$ cat src/rtl/rf_arb_pkg.sv
// rf_arb_pkg: shared types and default widths for the register-file arbiter
package rf_arb_pkg;
    localparam int DEF_AW = 8;
    localparam int DEF_DW = 8;
    typedef enum logic [1:0] {IDLE, ACCESS, CAPTURE} state_t;
    typedef enum logic [1:0] {OWN_SPI_WR, OWN_SPI_RD, OWN_CORE} owner_t;
endpackage

$ cat src/rtl/bit_sync.sv
// bit_sync: multi-flop synchronizer chain with a configurable reset value
module bit_sync #(
    parameter int W = 1,
    parameter int STAGES = 2,
    parameter logic [W-1:0] RST_VAL = '0
) (
    input  logic         clk,
    input  logic         rst,
    input  logic [W-1:0] d,
    output logic [W-1:0] q
);
    logic [STAGES-1:0][W-1:0] chain;
    // shift the foreign-domain input through the flop chain
    always_ff @(posedge clk) begin
        if (rst) chain <= {STAGES{RST_VAL}};
        else chain <= {chain[STAGES-2:0], d};
    end
    assign q = chain[STAGES-1];
endmodule

$ cat src/rtl/rf_arbiter.sv
// rf_arbiter: shares one register-file port between the SPI slave and the core
module rf_arbiter import rf_arb_pkg::*; #(
    parameter int AW = DEF_AW,
    parameter int DW = DEF_DW,
    parameter int SYNC_STAGES = 2
) (
    input  logic          clk,
    input  logic          rst,
    input  logic          spi_csn,
    input  logic          spi_wre,
    input  logic [AW-1:0] spi_addr,
    input  logic [DW-1:0] spi_din,
    output logic [DW-1:0] spi_dout,
    input  logic          core_req,
    input  logic          core_we,
    input  logic [AW-1:0] core_addr,
    input  logic [DW-1:0] core_wdata,
    output logic          core_gnt,
    output logic [DW-1:0] core_rdata,
    output logic          core_rvalid,
    output logic          rf_en,
    output logic          rf_we,
    output logic [AW-1:0] rf_addr,
    output logic [DW-1:0] rf_wdata,
    input  logic [DW-1:0] rf_rdata
);
    logic          s_csn, s_wre, s_wre_d;
    logic [AW-1:0] s_addr, s_addr_d, wr_addr, rd_addr, pf_addr, cur_addr;
    logic [DW-1:0] s_din, wr_data, cur_wdata, core_rdata_q;
    logic          wr_pend, rd_pend, pf_valid, cur_we;
    logic          wr_edge, rd_trig, grant;
    state_t        state, state_nx;
    owner_t        owner, grant_own;

    bit_sync #(.W(1), .STAGES(SYNC_STAGES), .RST_VAL(1'b1)) u_csn (
        .clk(clk), .rst(rst), .d(spi_csn), .q(s_csn)
    );
    bit_sync #(.W(1), .STAGES(SYNC_STAGES), .RST_VAL(1'b0)) u_wre (
        .clk(clk), .rst(rst), .d(spi_wre), .q(s_wre)
    );
    bit_sync #(.W(AW + DW), .STAGES(SYNC_STAGES), .RST_VAL('0)) u_bus (
        .clk(clk), .rst(rst), .d({spi_addr, spi_din}), .q({s_addr, s_din})
    );

    assign wr_edge = s_wre && !s_wre_d && !s_csn;
    // the address must hold for two cycles, and a pending read of it is not re-requested
    assign rd_trig = !s_csn && s_addr == s_addr_d && (!pf_valid || s_addr != pf_addr)
                     && !(rd_pend && rd_addr == s_addr);
    assign grant = wr_pend || rd_pend || core_req;
    assign grant_own = wr_pend ? OWN_SPI_WR : rd_pend ? OWN_SPI_RD : OWN_CORE;
    assign rf_we = rf_en && cur_we;
    assign rf_addr = cur_addr;
    assign rf_wdata = cur_wdata;

    // FSM state register
    always_ff @(posedge clk) begin
        if (rst) state <= IDLE;
        else state <= state_nx;
    end

    // next state and access-phase outputs; core read data passes straight through in CAPTURE
    always_comb begin
        state_nx = state;
        rf_en = 1'b0;
        core_gnt = 1'b0;
        core_rvalid = 1'b0;
        core_rdata = core_rdata_q;
        case (state)
            IDLE: state_nx = grant ? ACCESS : IDLE;
            ACCESS: begin
                rf_en = 1'b1;
                core_gnt = owner == OWN_CORE;
                state_nx = cur_we ? IDLE : CAPTURE;
            end
            CAPTURE: begin
                core_rvalid = owner == OWN_CORE;
                core_rdata = core_rvalid ? rf_rdata : core_rdata_q;
                state_nx = IDLE;
            end
            default: state_nx = IDLE;
        endcase
    end

    // grant latching, SPI pending flags, prefetch tracking and read-data capture
    always_ff @(posedge clk) begin
        if (rst) begin
            owner <= OWN_SPI_WR;
            cur_we <= 1'b0;
            cur_addr <= '0;
            cur_wdata <= '0;
            s_wre_d <= 1'b0;
            s_addr_d <= '0;
            wr_pend <= 1'b0;
            wr_addr <= '0;
            wr_data <= '0;
            rd_pend <= 1'b0;
            rd_addr <= '0;
            pf_addr <= '0;
            pf_valid <= 1'b0;
            spi_dout <= '0;
            core_rdata_q <= '0;
        end else begin
            s_wre_d <= s_wre;
            s_addr_d <= s_addr;
            if (state == IDLE && grant) begin
                owner <= grant_own;
                cur_we <= grant_own == OWN_SPI_WR || (grant_own == OWN_CORE && core_we);
                cur_addr <= wr_pend ? wr_addr : rd_pend ? rd_addr : core_addr;
                cur_wdata <= wr_pend ? wr_data : core_wdata;
            end
            if (state == ACCESS && cur_we) begin
                if (owner == OWN_SPI_WR) wr_pend <= 1'b0;
                if (cur_addr == pf_addr) pf_valid <= 1'b0;
            end
            if (state == CAPTURE) begin
                if (owner == OWN_SPI_RD) begin
                    spi_dout <= rf_rdata;
                    pf_addr <= cur_addr;
                    pf_valid <= 1'b1;
                    rd_pend <= 1'b0;
                end else begin
                    core_rdata_q <= rf_rdata;
                end
            end
            if (wr_edge) begin
                wr_pend <= 1'b1;
                wr_addr <= s_addr;
                wr_data <= s_din;
            end
            if (rd_trig) begin
                rd_pend <= 1'b1;
                rd_addr <= s_addr;
            end
            if (s_csn) begin
                wr_pend <= 1'b0;
                rd_pend <= 1'b0;
                pf_valid <= 1'b0;
            end
        end
    end

    // a second SPI write arriving before the first is issued would overwrite it
    wr_overrun: assert property (@(posedge clk) disable iff (rst)
        !(wr_edge && wr_pend && !(state == ACCESS && owner == OWN_SPI_WR)));
endmodule

$ cat config.mk
export PLATFORM = asap7
export DESIGN_NAME = rf_arbiter
export DESIGN_NICKNAME = d
export VERILOG_FILES = /design/src/rtl/rf_arb_pkg.sv /design/src/rtl/bit_sync.sv /design/src/rtl/rf_arbiter.sv
export SDC_FILE = /design/constraint.sdc
export NUM_CORES = 1
export LEC_CHECK = 0
export BUFFER_PORTS_ARGS = -buffer_cell BUFx2_ASAP7_75t_R
export CORE_UTILIZATION = 25
export CORNER = TC
export CTS_BUF_LIST = BUFx4_ASAP7_75t_R BUFx8_ASAP7_75t_R BUFx16f_ASAP7_75t_R
export CTS_CLUSTER_SIZE = 20
export DETAILED_ROUTE_END_ITERATION = 16
export PLACE_DENSITY_LB_ADDON = 0.3
export SETUP_SLACK_MARGIN = 20.0
export SLEW_MARGIN = 20
export SYNTH_ARGS = -nofsm -noshare
export SYNTH_HDL_FRONTEND = slang
export SYNTH_SLANG_ARGS = --single-unit
$ cat constraint.sdc
# times in ps, capacitances in fF
create_clock -name clk -period 390 [get_ports clk]
set_input_delay 97.5 -clock clk [delete_from_list [all_inputs] [get_ports clk]]
set_output_delay 97.5 -clock clk [all_outputs]
set_load 2 [all_outputs]
Word level (Yosys, flattened, before mapping)
Index checks and enable logic that the tools add are counted.

Bits in registers: 117. Bits of input ports: 46. Output and inout bits: 36. Word-level logic and storage cells: 85.

Equal/unequal tests: 9. Muxes and demuxes: 23. Bitwise gates (word level): 1. Reduce and logical (&&, ||, !) cells: 30.

Operators with widths (count): 8-bit 2-to-1 mux (5); 8-bit == test (3); 1-bit 2-to-1 mux (14); 1-bit logical AND (10); 8-bit inequality test (1); 2-bit AND reduction (4); 2-bit nonzero test (4); 2-bit == test, second input constant (3); 2-bit logical NOT (3); 2-bit 2-to-1 mux (3); 2-bit by 1-bit == test with 1-bit output, second input constant (2); 1-bit logical NOT (4); 1-bit logical OR (4); 2-bit case mux with 2 select lines (1); 2-bit OR reduction (1); 1-bit inverter (1).

Longest topological paths before layout
Gate-level depths: netlist of run 1.

Depth after elaboration: 6. Mapped depth: 8. Depth with buffers taken out: 6.

Cells and area by module
Synthesis of run 1 repeated with hierarchy kept, for this count alone.

Cells, all modules: 546. Area, all modules: 76.151 µm².

Modules (own cells, without submodules): rf_arbiter (times used 1, cells an instance 434, area an instance 58.830 µm², seq. area each 23.620 µm²); bit_sync (u_bus) (times used 1, cells an instance 100, area an instance 15.396 µm², seq. area each 9.331 µm²); bit_sync (u_csn) (times used 1, cells an instance 6, area an instance 1.006 µm², seq. area each 0.583 µm²); bit_sync (u_wre) (times used 1, cells an instance 6, area an instance 0.919 µm², seq. area each 0.583 µm²).

Worst setup path after synthesis of run 1
Ideal clock, no wire load.

Kind: register -> output. Start: reg state[1]. End: out core_rdata[6]. Arrival: 225.7 ps. Data required time: 292.5 ps. Path slack: 66.8 ps. Stages on the path, launching flop included: 8. Path buffers: 2. Cell sequence: DFFHQNx1 -> INVx1 -> NAND2x1 -> OR3x1 -> BUFx2 -> BUFx2 -> NAND2x1 -> OA21x2.

Cells in the longest elaborated chain, start to end: 2.

Ends and longest elaborated chain: from (decl) (line rf_arbiter.sv:32) `state_t state, state_nx;`; from (signal assigned) (line rf_arbiter.sv:58) `else state <= state_nx;`; 2-bit == test (line rf_arbiter.sv:68) `case (state)`; 8-bit 2-to-1 mux (line rf_arbiter.sv:68); to (decl) (line rf_arbiter.sv:19) `output logic [DW-1:0] core_rdata,`.

No other way between the ends.

Final worst setup path of run 1
Start: reg state[1]. End: out core_rdata[5].

Same word-level chain as after synthesis.

==> results by group, run 1 <==
Run status
  • Status: finished with violations
  • Failing checks: negative setup slack

Logic synthesis
  • Sequential share of the synthesized area: 48.28%
  • Cell with the most instances after synthesis: DFFHQNx1
  • Synth area leaders: DFFHQNx1, OA211x2, NAND2x1
  • Synth Register Bits: 117
  • Yosys top cell area share: 48.28%
  • Area leader, netlist: DFFHQNx1
  • Post-synth ARST share: 0%
  • Cell variety after synth: 30
  • Ys flop type: DFFHQNx1
  • Synth Warn #: 1
  • Syn Inst Count: 504
  • Most instantiated cells after synthesis: DFFHQNx1, OA211x2, INVx1
  • Synth Area per Inst: 0.1402 um^2
  • Mapped Nets: 550
  • Synthesized cell area: 70.67 um^2

Power and ir drop
  • Comb pwr share: 7.7%
  • Sw Share: 25.11%
  • Internal power: 728.5 uW
  • P_sw: 244.3 uW
  • Register share of total power: 39.2%
  • Pleak: 81.88 nW
  • P per Cell Area: 11170 nW/um^2
  • Total design power: 972.9 uW
  • Clock power share: 53.1%
  • Peak VDD IR: 3.987 mV

Critical path
  • Setup slack, reg-to-reg: 79 ps
  • Type of origin of the critical path: flop
  • Critical path type: reg -> out
  • WP buf/inv: 3
  • Top cell family by delay on the critical path: simple AND/OR/NAND/NOR gates
  • Crit-path max cell delay: 56 ps
  • Critical R2R Launch: u_bus.q[13]
  • Critical Path AT: 306 ps
  • CP max FO: 6
  • CP Capture Type: primary output
  • CP dominant cell by count: NAND2x1
  • R2R depth: 6
  • Worst path cell trace: INVx2 -> NAND2x1 -> OR3x2 -> BUFx6f -> NAND2x1 -> OA21x2 -> BUFx3
  • R2R Path End: rd_pend
  • Slowest CP cell: DFFHQNx1
  • CP Data Required Time: 293 ps

Timing
  • Slew Limit Fails: 0
  • Fmax: 2478 MHz
  • Setup ws final: -13.63 ps
  • Final worst path period need: 403.6 ps
  • Worst-Margin Slew: 167.7 ps
  • Slew HR: 47.60%
  • Setup violators final: 8
  • RSZ-0062 raised after global routing: yes
  • Post-route clock period utilization: 103.5%
  • Max Clock Skew: 9.170 ps
  • Final hold violations: 0
  • Hold slack: 8.402 ps

Route
  • Routed wire length per instance: 1.913 um
  • TritonRoute pass-1 iters: 4
  • M4 routed WL: 82 um
  • Routed M2 length: 582 um
  • Via density: 6.100
  • DRT iter0 DRCs: 101
  • Vias: 4404
  • # DRC: 0
  • WL M3: 646 um
  • Drt total wl: 1381 um
  • ANT nets after route: 0

Layout
  • Fin cells: 722
  • FF+latch area: 34.12 um^2
  • Share of layout cells above drive strength 1: 47.33%
  • Area of the multi-input gates: 31.27 um^2
  • Fin area: 87.12 um^2
  • Fillcell total: 1187
  • Antenna diodes: 0
  • Area Overhead vs Synth: 23.27%
  • Nets: 633

Global routing
  • Gr usage total: 4.855%
  • Vias in the first global route: 4363
  • Remaining global-route overflow: 0
  • Global-route wire length before repair: 2168 um
  • Largest net degree at the start of global routing: 41

Die
  • Starting density of the core: 25.63%
  • I/O Pins: 82
  • Width of the chip: 18.81 um
  • Rows: 61
  • Die area: 353.9 um^2
  • Die H: 18.81 um
  • Core outline area: 275.7 um^2

Clocking
  • H-tree levels: 4
  • Clock transition at path regs: 14 ps
  • Post-CTS Hold Buffers: 0
  • Worst-Skew Late Latency: 108 ps
  • Inserted Clock Buffers: 17
  • CTS tree: done
  • Clock tree buffer depth: 2
  • CTS root buf: BUFx4
  • Clock sinks: 117

Job
  • Max cap viols: 0

Min path
  • Hold Crit Class: in -> reg
  • WHS Endpoint: u_bus.chain[9]
  • Hold Startpoint: spi_addr[1]
  • Hold Path Stages: 2

Place
  • Placed inst area: 78.18 um^2
  • Post-Place Cells: 681
  • IO buf count: 81
  • Pre-CTS setup slack: 38.61 ps
  • DPL Wire Length: 1025 um
  • GPL Wtd Cong: 0.5517
[through the flow]
stage	TNS (ps)	util [%]
floorplan	0	-
detailed placement	0	28.36
global route	-219.4	31.60
finish	-103.4	31.60
CTS	-127.7	31.52
global placement	0	28.36
[layer usage]
layer  global-route usage (%)  part of all wire (%)  vias up
M1                          -                     -     1842
M2                      10.39                    42     2296
M3                      9.237                    47      203
M4                      2.070                   5.9       63
M5                      2.186                   5.0        0
M6                          0                     0        0
M7                          0                     0        -
[placed cells by master, fill, tap and decap left out, drive strengths merged]
| cell | instances |
|---|---|
| AND3 | 13 |
| BUF | 113 |
| OA222 | 4 |
| OR3 | 3 |
| OR2 | 9 |
| XOR2 | 10 |
| NAND2 | 62 |
| NOR2 | 30 |
| OAI21 | 2 |
| AND4 | 4 |
| OR4 | 4 |
| INV | 77 |
| OAI22 | 2 |
| AO222 | 1 |
| CKINVDC | 4 |
| XNOR2 | 16 |
| OA21 | 11 |
| AO21 | 14 |
| AO221 | 2 |
| DFFHQN | 117 |
| AOI211 | 8 |
| AND2 | 21 |
| OR5 | 2 |
| OA211 | 71 |
[logic make-up after synthesis]
kind of cell / after synthesis / synth area share, %
DFF: 117 / 48.28
xor gates and xnor gates: 26 / 5.921
buffers and inverters: 98 / 7.572
and+or+nand+nor: 148 / 18.65
AOI/OAI and AO/OA: 115 / 19.58
[worst max path at each step]
| stage | to | slack, ps | cells after the start | startpoint |
|---|---|---|---|---|
| floorplan | core_rdata[6] | 67 | 7 | state[1] |
| global placement | core_rdata[0] | 46 | 6 | state[1] |
| detailed placement | core_rdata[5] | 39 | 6 | state[1] |
| CTS | core_rdata[5] | -17 | 7 | state[1] |
| global route | core_rdata[1] | -28 | 7 | state[1] |
| finish | core_rdata[5] | -14 | 7 | state[1] |
[timing repair]
item / in CTS / in global routing
setup buffers: 7 / 1
gates cloned: 1 / 0
endpoints found under the setup margin: 9 / 10
gates resized for setup: 15 / 2
pin swaps: 3 / 1
[power groups by stage]
stage               registers (mW)  clock network, mW  logic [mW]
finish                       0.381              0.517      0.0751
global route                 0.382              0.537      0.0794
CTS                          0.381              0.523      0.0755
detailed placement           0.392                  0      0.0727
global placement             0.392                  0      0.0723
floorplan                    0.390                  0      0.0531
[layout make-up]
class	count	area share (%)
well taps	122	4.084
clock buffers	18	6.126
flip-flops and latches	117	39.16
clock inverters	14	2.628
inverters	67	3.448
repair buffers	95	8.653
multi-input cells	289	35.90
No activity file was read; power rests on OpenSTA's default activity.
==> inputs of run 2 (changes only) <==
--- a/config.mk
+++ b/config.mk
@@ -11,7 +11,6 @@
 export CTS_BUF_LIST = BUFx4_ASAP7_75t_R BUFx8_ASAP7_75t_R BUFx16f_ASAP7_75t_R
 export CTS_CLUSTER_SIZE = 20
 export DETAILED_ROUTE_END_ITERATION = 16
-export PLACE_DENSITY_LB_ADDON = 0.3
 export SETUP_SLACK_MARGIN = 20.0
 export SLEW_MARGIN = 20
 export SYNTH_ARGS = -nofsm -noshare
==> constraint.sdc (replaced) <==
# times in ps, capacitances in fF
create_clock -name clk -period 381 [get_ports clk]
set_input_delay 19.05 -clock clk [delete_from_list [all_inputs] [get_ports clk]]
set_output_delay 19.05 -clock clk [all_outputs]
set_load 2 [all_outputs]
==> run 2 against run 1 <==
The run now ends clean. Setup slack improved by 51 ps. Clock power increased by 7.4%. Register-to-register slack worse by 20 ps. Sequential cell count stayed put. Critical path type unchanged.
==> results by group, run 2 (synthesis gave the netlist of run 1 again) <==
Run status
  • Status: finished, final reports clean

Timing
  • RSZ-0062 raised after global routing: no
  • Worst-Margin Slew: 156.0 ps
  • Setup ws final: 37.11 ps
  • Max Clock Skew: 6.413 ps
  • Slew HR: 51.25%
  • Final hold violations: 0
  • TNS Setup: 0 ps
  • Fmax: 2908 MHz
  • Slew Limit Fails: 0
  • Post-route clock period utilization: 90.26%
  • Setup violators final: 0
  • Final worst path period need: 343.9 ps

Critical path
  • CP Capture Type: primary output
  • Top cell family by delay on the critical path: simple AND/OR/NAND/NOR gates
  • Worst path cell trace: INVx1 -> NAND2x1 -> OR3x2 -> BUFx6f -> NAND2x1 -> OA21x2 -> BUFx2
  • Critical Path AT: 325 ps
  • Slowest CP cell: DFFHQNx1
  • CP max FO: 10
  • Type of origin of the critical path: flop
  • Critical path type: reg -> out
  • CP dominant cell by count: NAND2x1
  • Setup slack, reg-to-reg: 59 ps
  • Crit-path max cell delay: 58 ps
  • WP buf/inv: 3
  • CP Data Required Time: 362 ps

Route
  • Drt total wl: 1491 um
  • DRT iter0 DRCs: 154
  • Via density: 5.775
  • Vias: 5134
  • Routed wire length per instance: 1.677 um
  • # DRC: 0
  • TritonRoute pass-1 iters: 3
  • ANT nets after route: 0

Layout
  • FF+latch area: 34.12 um^2
  • Share of layout cells above drive strength 1: 58.41%
  • Area Overhead vs Synth: 40.89%
  • Commonest non-fill, non-tap cell in the layout: BUFx2
  • Fillcell total: 1267
  • Most frequent cells in the layout: BUFx2, DFFHQNx1, OA211x2, INVx1, NAND2x1
  • Core Util, Final: 36.11%
  • Antenna diodes: 0
  • Nets: 800
  • Area of the multi-input gates: 31.22 um^2

Power and ir drop
  • Register share of total power: 37.2%
  • Sw Share: 25.51%
  • Pleak: 92.82 nW
  • Peak VDD IR: 4.005 mV
  • Clock power share: 52.9%
  • P per Cell Area: 10540 nW/um^2
  • Internal power: 781.8 uW
  • P_sw: 267.8 uW
  • Comb pwr share: 9.9%

Place
  • GPL Wtd Cong: 0.5455
  • IO buf count: 81
  • DPL Wire Length: 1029 um
  • Pre-CTS setup slack: 78.55 ps

Job
  • Max cap viols: 0

Die
  • Die area: 353.9 um^2
  • Die H: 18.81 um
  • Width of the chip: 18.81 um
  • I/O Pins: 82
  • Rows: 61
  • Starting density of the core: 25.63%
  • Core outline area: 275.7 um^2

Clocking
  • H-tree levels: 4
  • Worst-Skew Late Latency: 106 ps
  • Clock transition at path regs: 14 ps
  • Inserted Clock Buffers: 17
  • Clock sinks: 117
  • CTS root buf: BUFx4
  • Clock tree buffer depth: 2
  • CTS tree: done

Global routing
  • Global-route wire length before repair: 2368 um
  • Gr usage total: 5.259%
  • Remaining global-route overflow: 0
  • Vias in the first global route: 4814
  • Largest net degree at the start of global routing: 52

Min path
  • Hold Crit Class: in -> reg
-- run 2: layer usage --
metal / GRT usage, % / routed length (um) / share of wire [%] / vias up
M5: 2.117 / 56 / 3.8 / 0
M3: 10.03 / 699 / 47 / 207
M2: 11.87 / 652 / 44 / 2697
M7: 0 / 0 / 0 / -
M1: - / - / - / 2176
M6: 0 / 0 / 0 / 0
M4: 1.765 / 83 / 5.6 / 54
-- run 2: worst reg2reg max path, delay by kind of cell (launching register included) --
kind,cells,stage delay (ps)
AOI/OAI and AO/OA,3,142
DFF,1,95
and+or+nand+nor,1,46
buffers and inverters,1,25
-- run 2: stage by stage --
step / instances / total power, mW / instance area [um^2] / hold slack [ps]
after floorplan: 504 / 0.4539 / 70.67 / 25.10
after global placement: 680 / 0.4755 / 78.09 / 41.81
after detailed placement: 680 / 0.4757 / 78.09 / 41.77
after CTS: 859 / 1.053 / 97.37 / -21.55
after global routing: 889 / 1.080 / 99.57 / 0.3970
final: 889 / 1.050 / 99.57 / 3.989
-- run 2: area by class of cell --
type	count	share of cell area [%]
sequential	117	34.27
tap	122	3.573
multi-input combinational	289	31.35
clock inverter	14	2.855
clock buffer	18	5.579
timing repair buffer	262	19.40
inverter	67	2.973
-- run 2: final timing paths --
path              startpoint  cells after the start             end
min reg2reg  u_bus.chain[12]                      1     u_bus.q[12]
min                  spi_csn                      6  u_csn.chain[0]
max reg2reg          wr_pend                      5     rf_wdata[7]
max                 state[1]                      7   core_rdata[4]
-- run 2: power groups by stage --
stage               logic [mW]  clock network, mW  registers [mW]
floorplan               0.0543                  0           0.400
global placement        0.0743                  0           0.401
detailed placement      0.0745                  0           0.401
CTS                     0.0996              0.563           0.391
global route             0.110              0.579           0.391
finish                   0.104              0.555           0.390
-- run 2: repair_timing --
action / in CTS / in global routing
hold buffers: 145 / 29
setup buffers: 2 / 1
pin swaps: 1 / 0
setup endpoints to repair: 8 / 1
gates resized for setup: 1 / 0
endpoints found under the hold margin: 77 / 15
==> inputs of run 3 (changes only) <==
--- a/config.mk
+++ b/config.mk
@@ -6,11 +6,15 @@
 export NUM_CORES = 1
 export LEC_CHECK = 0
 export BUFFER_PORTS_ARGS = -buffer_cell BUFx2_ASAP7_75t_R
+export CELL_PAD_IN_SITES_DETAIL_PLACEMENT = 1
+export CELL_PAD_IN_SITES_GLOBAL_PLACEMENT = 2
 export CORE_UTILIZATION = 25
 export CORNER = TC
 export CTS_BUF_LIST = BUFx4_ASAP7_75t_R BUFx8_ASAP7_75t_R BUFx16f_ASAP7_75t_R
 export CTS_CLUSTER_SIZE = 20
 export DETAILED_ROUTE_END_ITERATION = 16
+export PLACE_DENSITY_LB_ADDON = 0.1
+export RECOVER_POWER = 25
 export SETUP_SLACK_MARGIN = 20.0
 export SLEW_MARGIN = 20
 export SYNTH_ARGS = -nofsm -noshare
==> run 3 against run 2 <==
Register-to-register slack gained 14 ps. Fmax hardly changed. Die area did not move. Via count is 1.6% higher. Cell area increased by 0.56%. Clock skew rose by 0.20 ps.
==> results by group, run 3 (synthesis gave the netlist of run 1 again) <==
Run status
  • Status: finished, final reports clean

Layout
  • Antenna diodes: 0
  • Area Overhead vs Synth: 41.68%
  • Core Util, Final: 36.31%
  • Commonest non-fill, non-tap cell in the layout: BUFx2
  • Nets: 809
  • Share of layout cells above drive strength 1: 58.89%
  • Fin cells: 898
  • Fillcell total: 1615
  • Most frequent cells in the layout: BUFx2, DFFHQNx1, OA211x2, INVx1, NAND2x1

Clocking
  • Clock sinks: 117
  • Inserted Clock Buffers: 17
  • H-tree levels: 4
  • CTS tree: done
  • Clock tree buffer depth: 2
  • Worst-Skew Late Latency: 107 ps
  • CTS root buf: BUFx4
  • Clock transition at path regs: 14 ps

Timing
  • RSZ-0062 raised after global routing: no
  • Slew Limit Fails: 0
  • Setup violators final: 0
  • Worst-Margin Slew: 202.6 ps
  • Slew HR: 36.70%
  • Final hold violations: 0
  • Post-route clock period utilization: 90.26%
  • Final worst path period need: 343.9 ps
  • Max Clock Skew: 6.608 ps
  • Hold slack: 5.966 ps
  • Fmax: 2908 MHz
  • TNS Setup: 0 ps

Power and ir drop
  • Pleak: 93.76 nW
  • P per Cell Area: 10610 nW/um^2
  • Total design power: 1.062 mW
  • Peak VDD IR: 4.590 mV

Critical path
  • Top cell family by delay on the critical path: simple AND/OR/NAND/NOR gates
  • Critical Path AT: 325 ps
  • R2R Path End: rd_pend
  • WP buf/inv: 3
  • Crit-path max cell delay: 63 ps
  • R2R depth: 6
  • Type of origin of the critical path: flop
  • CP Depth: 7
  • Slowest CP cell: DFFHQNx1
  • CP dominant cell by count: NAND2x1
  • CP max FO: 9
  • Worst path cell trace: INVx2 -> NAND2x1 -> OR3x2 -> BUFx6f -> NAND2x1 -> OA21x2 -> BUFx2
  • Critical path type: reg -> out
  • CP Data Required Time: 362 ps
  • CP Capture Type: primary output
  • Critical R2R Launch: u_bus.q[13]
  • Setup slack, reg-to-reg: 73 ps

Route
  • Via density: 5.810
  • Routed wire length per instance: 1.886 um
  • Vias: 5217
  • Drt total wl: 1694 um
  • M4 routed WL: 68 um
  • WL M3: 796 um
  • Routed M2 length: 781 um
  • DRT iter0 DRCs: 136
  • TritonRoute pass-1 iters: 4
  • ANT nets after route: 0
  • # DRC: 0

Global routing
  • Global-route track usage on M2: 13.69%
  • Vias in the first global route: 5260
  • Global-route M4 utilization: 2.113%
  • Largest net degree at the start of global routing: 36
  • Global-route wire length before repair: 2638 um
  • Remaining global-route overflow: 0
  • Top Usage Layer GRT: M2
  • M3 Track Usage GR: 11.24%
  • Gr usage total: 5.907%

Die
  • Rows: 61
  • Die area: 353.9 um^2
  • Die H: 18.81 um
  • I/O Pins: 82
  • Starting density of the core: 25.63%
  • Core outline area: 275.7 um^2
  • Width of the chip: 18.81 um

Min path
  • Hold Startpoint: core_req
  • Hold Path Stages: 6
  • WHS Endpoint: owner[0]
  • Hold Crit Class: in -> reg

Job
  • Max cap viols: 0

Place
  • IO buf count: 81
  • GPL Wtd Cong: 0.5460
  • DPL Wire Length: 1147 um
  • Post-Place Cells: 683
[run 3: report_power, final]
part | internal, mW | leakage (nW) | switching, mW
registers | 0.380 | 26.0 | 0.0103
logic | 0.0631 | 56.7 | 0.0434
clock network | 0.357 | 11.0 | 0.208
[run 3: cell type report]
cell class / count / area (um^2) / share of cell area, %
Clock buffer: 20 / 5.978 / 5.971
Clock inverter: 12 / 2.304 / 2.301
Inverter: 67 / 2.960 / 2.956
Multi-Input combinational cell: 289 / 31.22 / 31.18
Sequential cell: 117 / 34.12 / 34.08
Tap cell: 122 / 3.558 / 3.553
Timing Repair Buffer: 271 / 19.99 / 19.97
[run 3: worst min-delay path, cell delays in order]
cell,delay (ps)
BUFx2,14
BUFx2,17
BUFx2,17
OAI21x1,17
AO21x1,23
AND2x2,18
[run 3: repair_timing]
item                       CTS  global route
hold endpoints to repair    80            19
hold buffers               144            37
setup buffers                2             0
setup endpoints to repair    9             7
resized for setup            1             1
pin swaps                    1             0
[run 3: how the worst max path moves through the flow]
stage,start,to,slack (ps)
after floorplan,u_bus.q[13],rd_pend,101
after global placement,u_bus.q[13],rd_pend,77
after detailed placement,u_bus.q[13],rd_pend,74
after CTS,state[1],core_rdata[6],31
after global routing,state[1],core_rdata[0],24
final,state[1],core_rdata[7],37
[run 3: layer usage]
metal  vias to the layer above  part of all wire [%]
M7                           -                     0
M6                           0                     0
M5                           0                   2.8
M4                          48                   4.0
M3                         152                    47
M2                        2822                    46
M1                        2195                     -
[run 3: stage by stage]
step                area (um^2)  worst slack (ps)
floorplan                 70.67             100.6
global placement          78.35             76.71
detailed placement        78.35             74.42
CTS                       97.44             31.47
global route              100.1             24.48
finish                    100.1             37.10
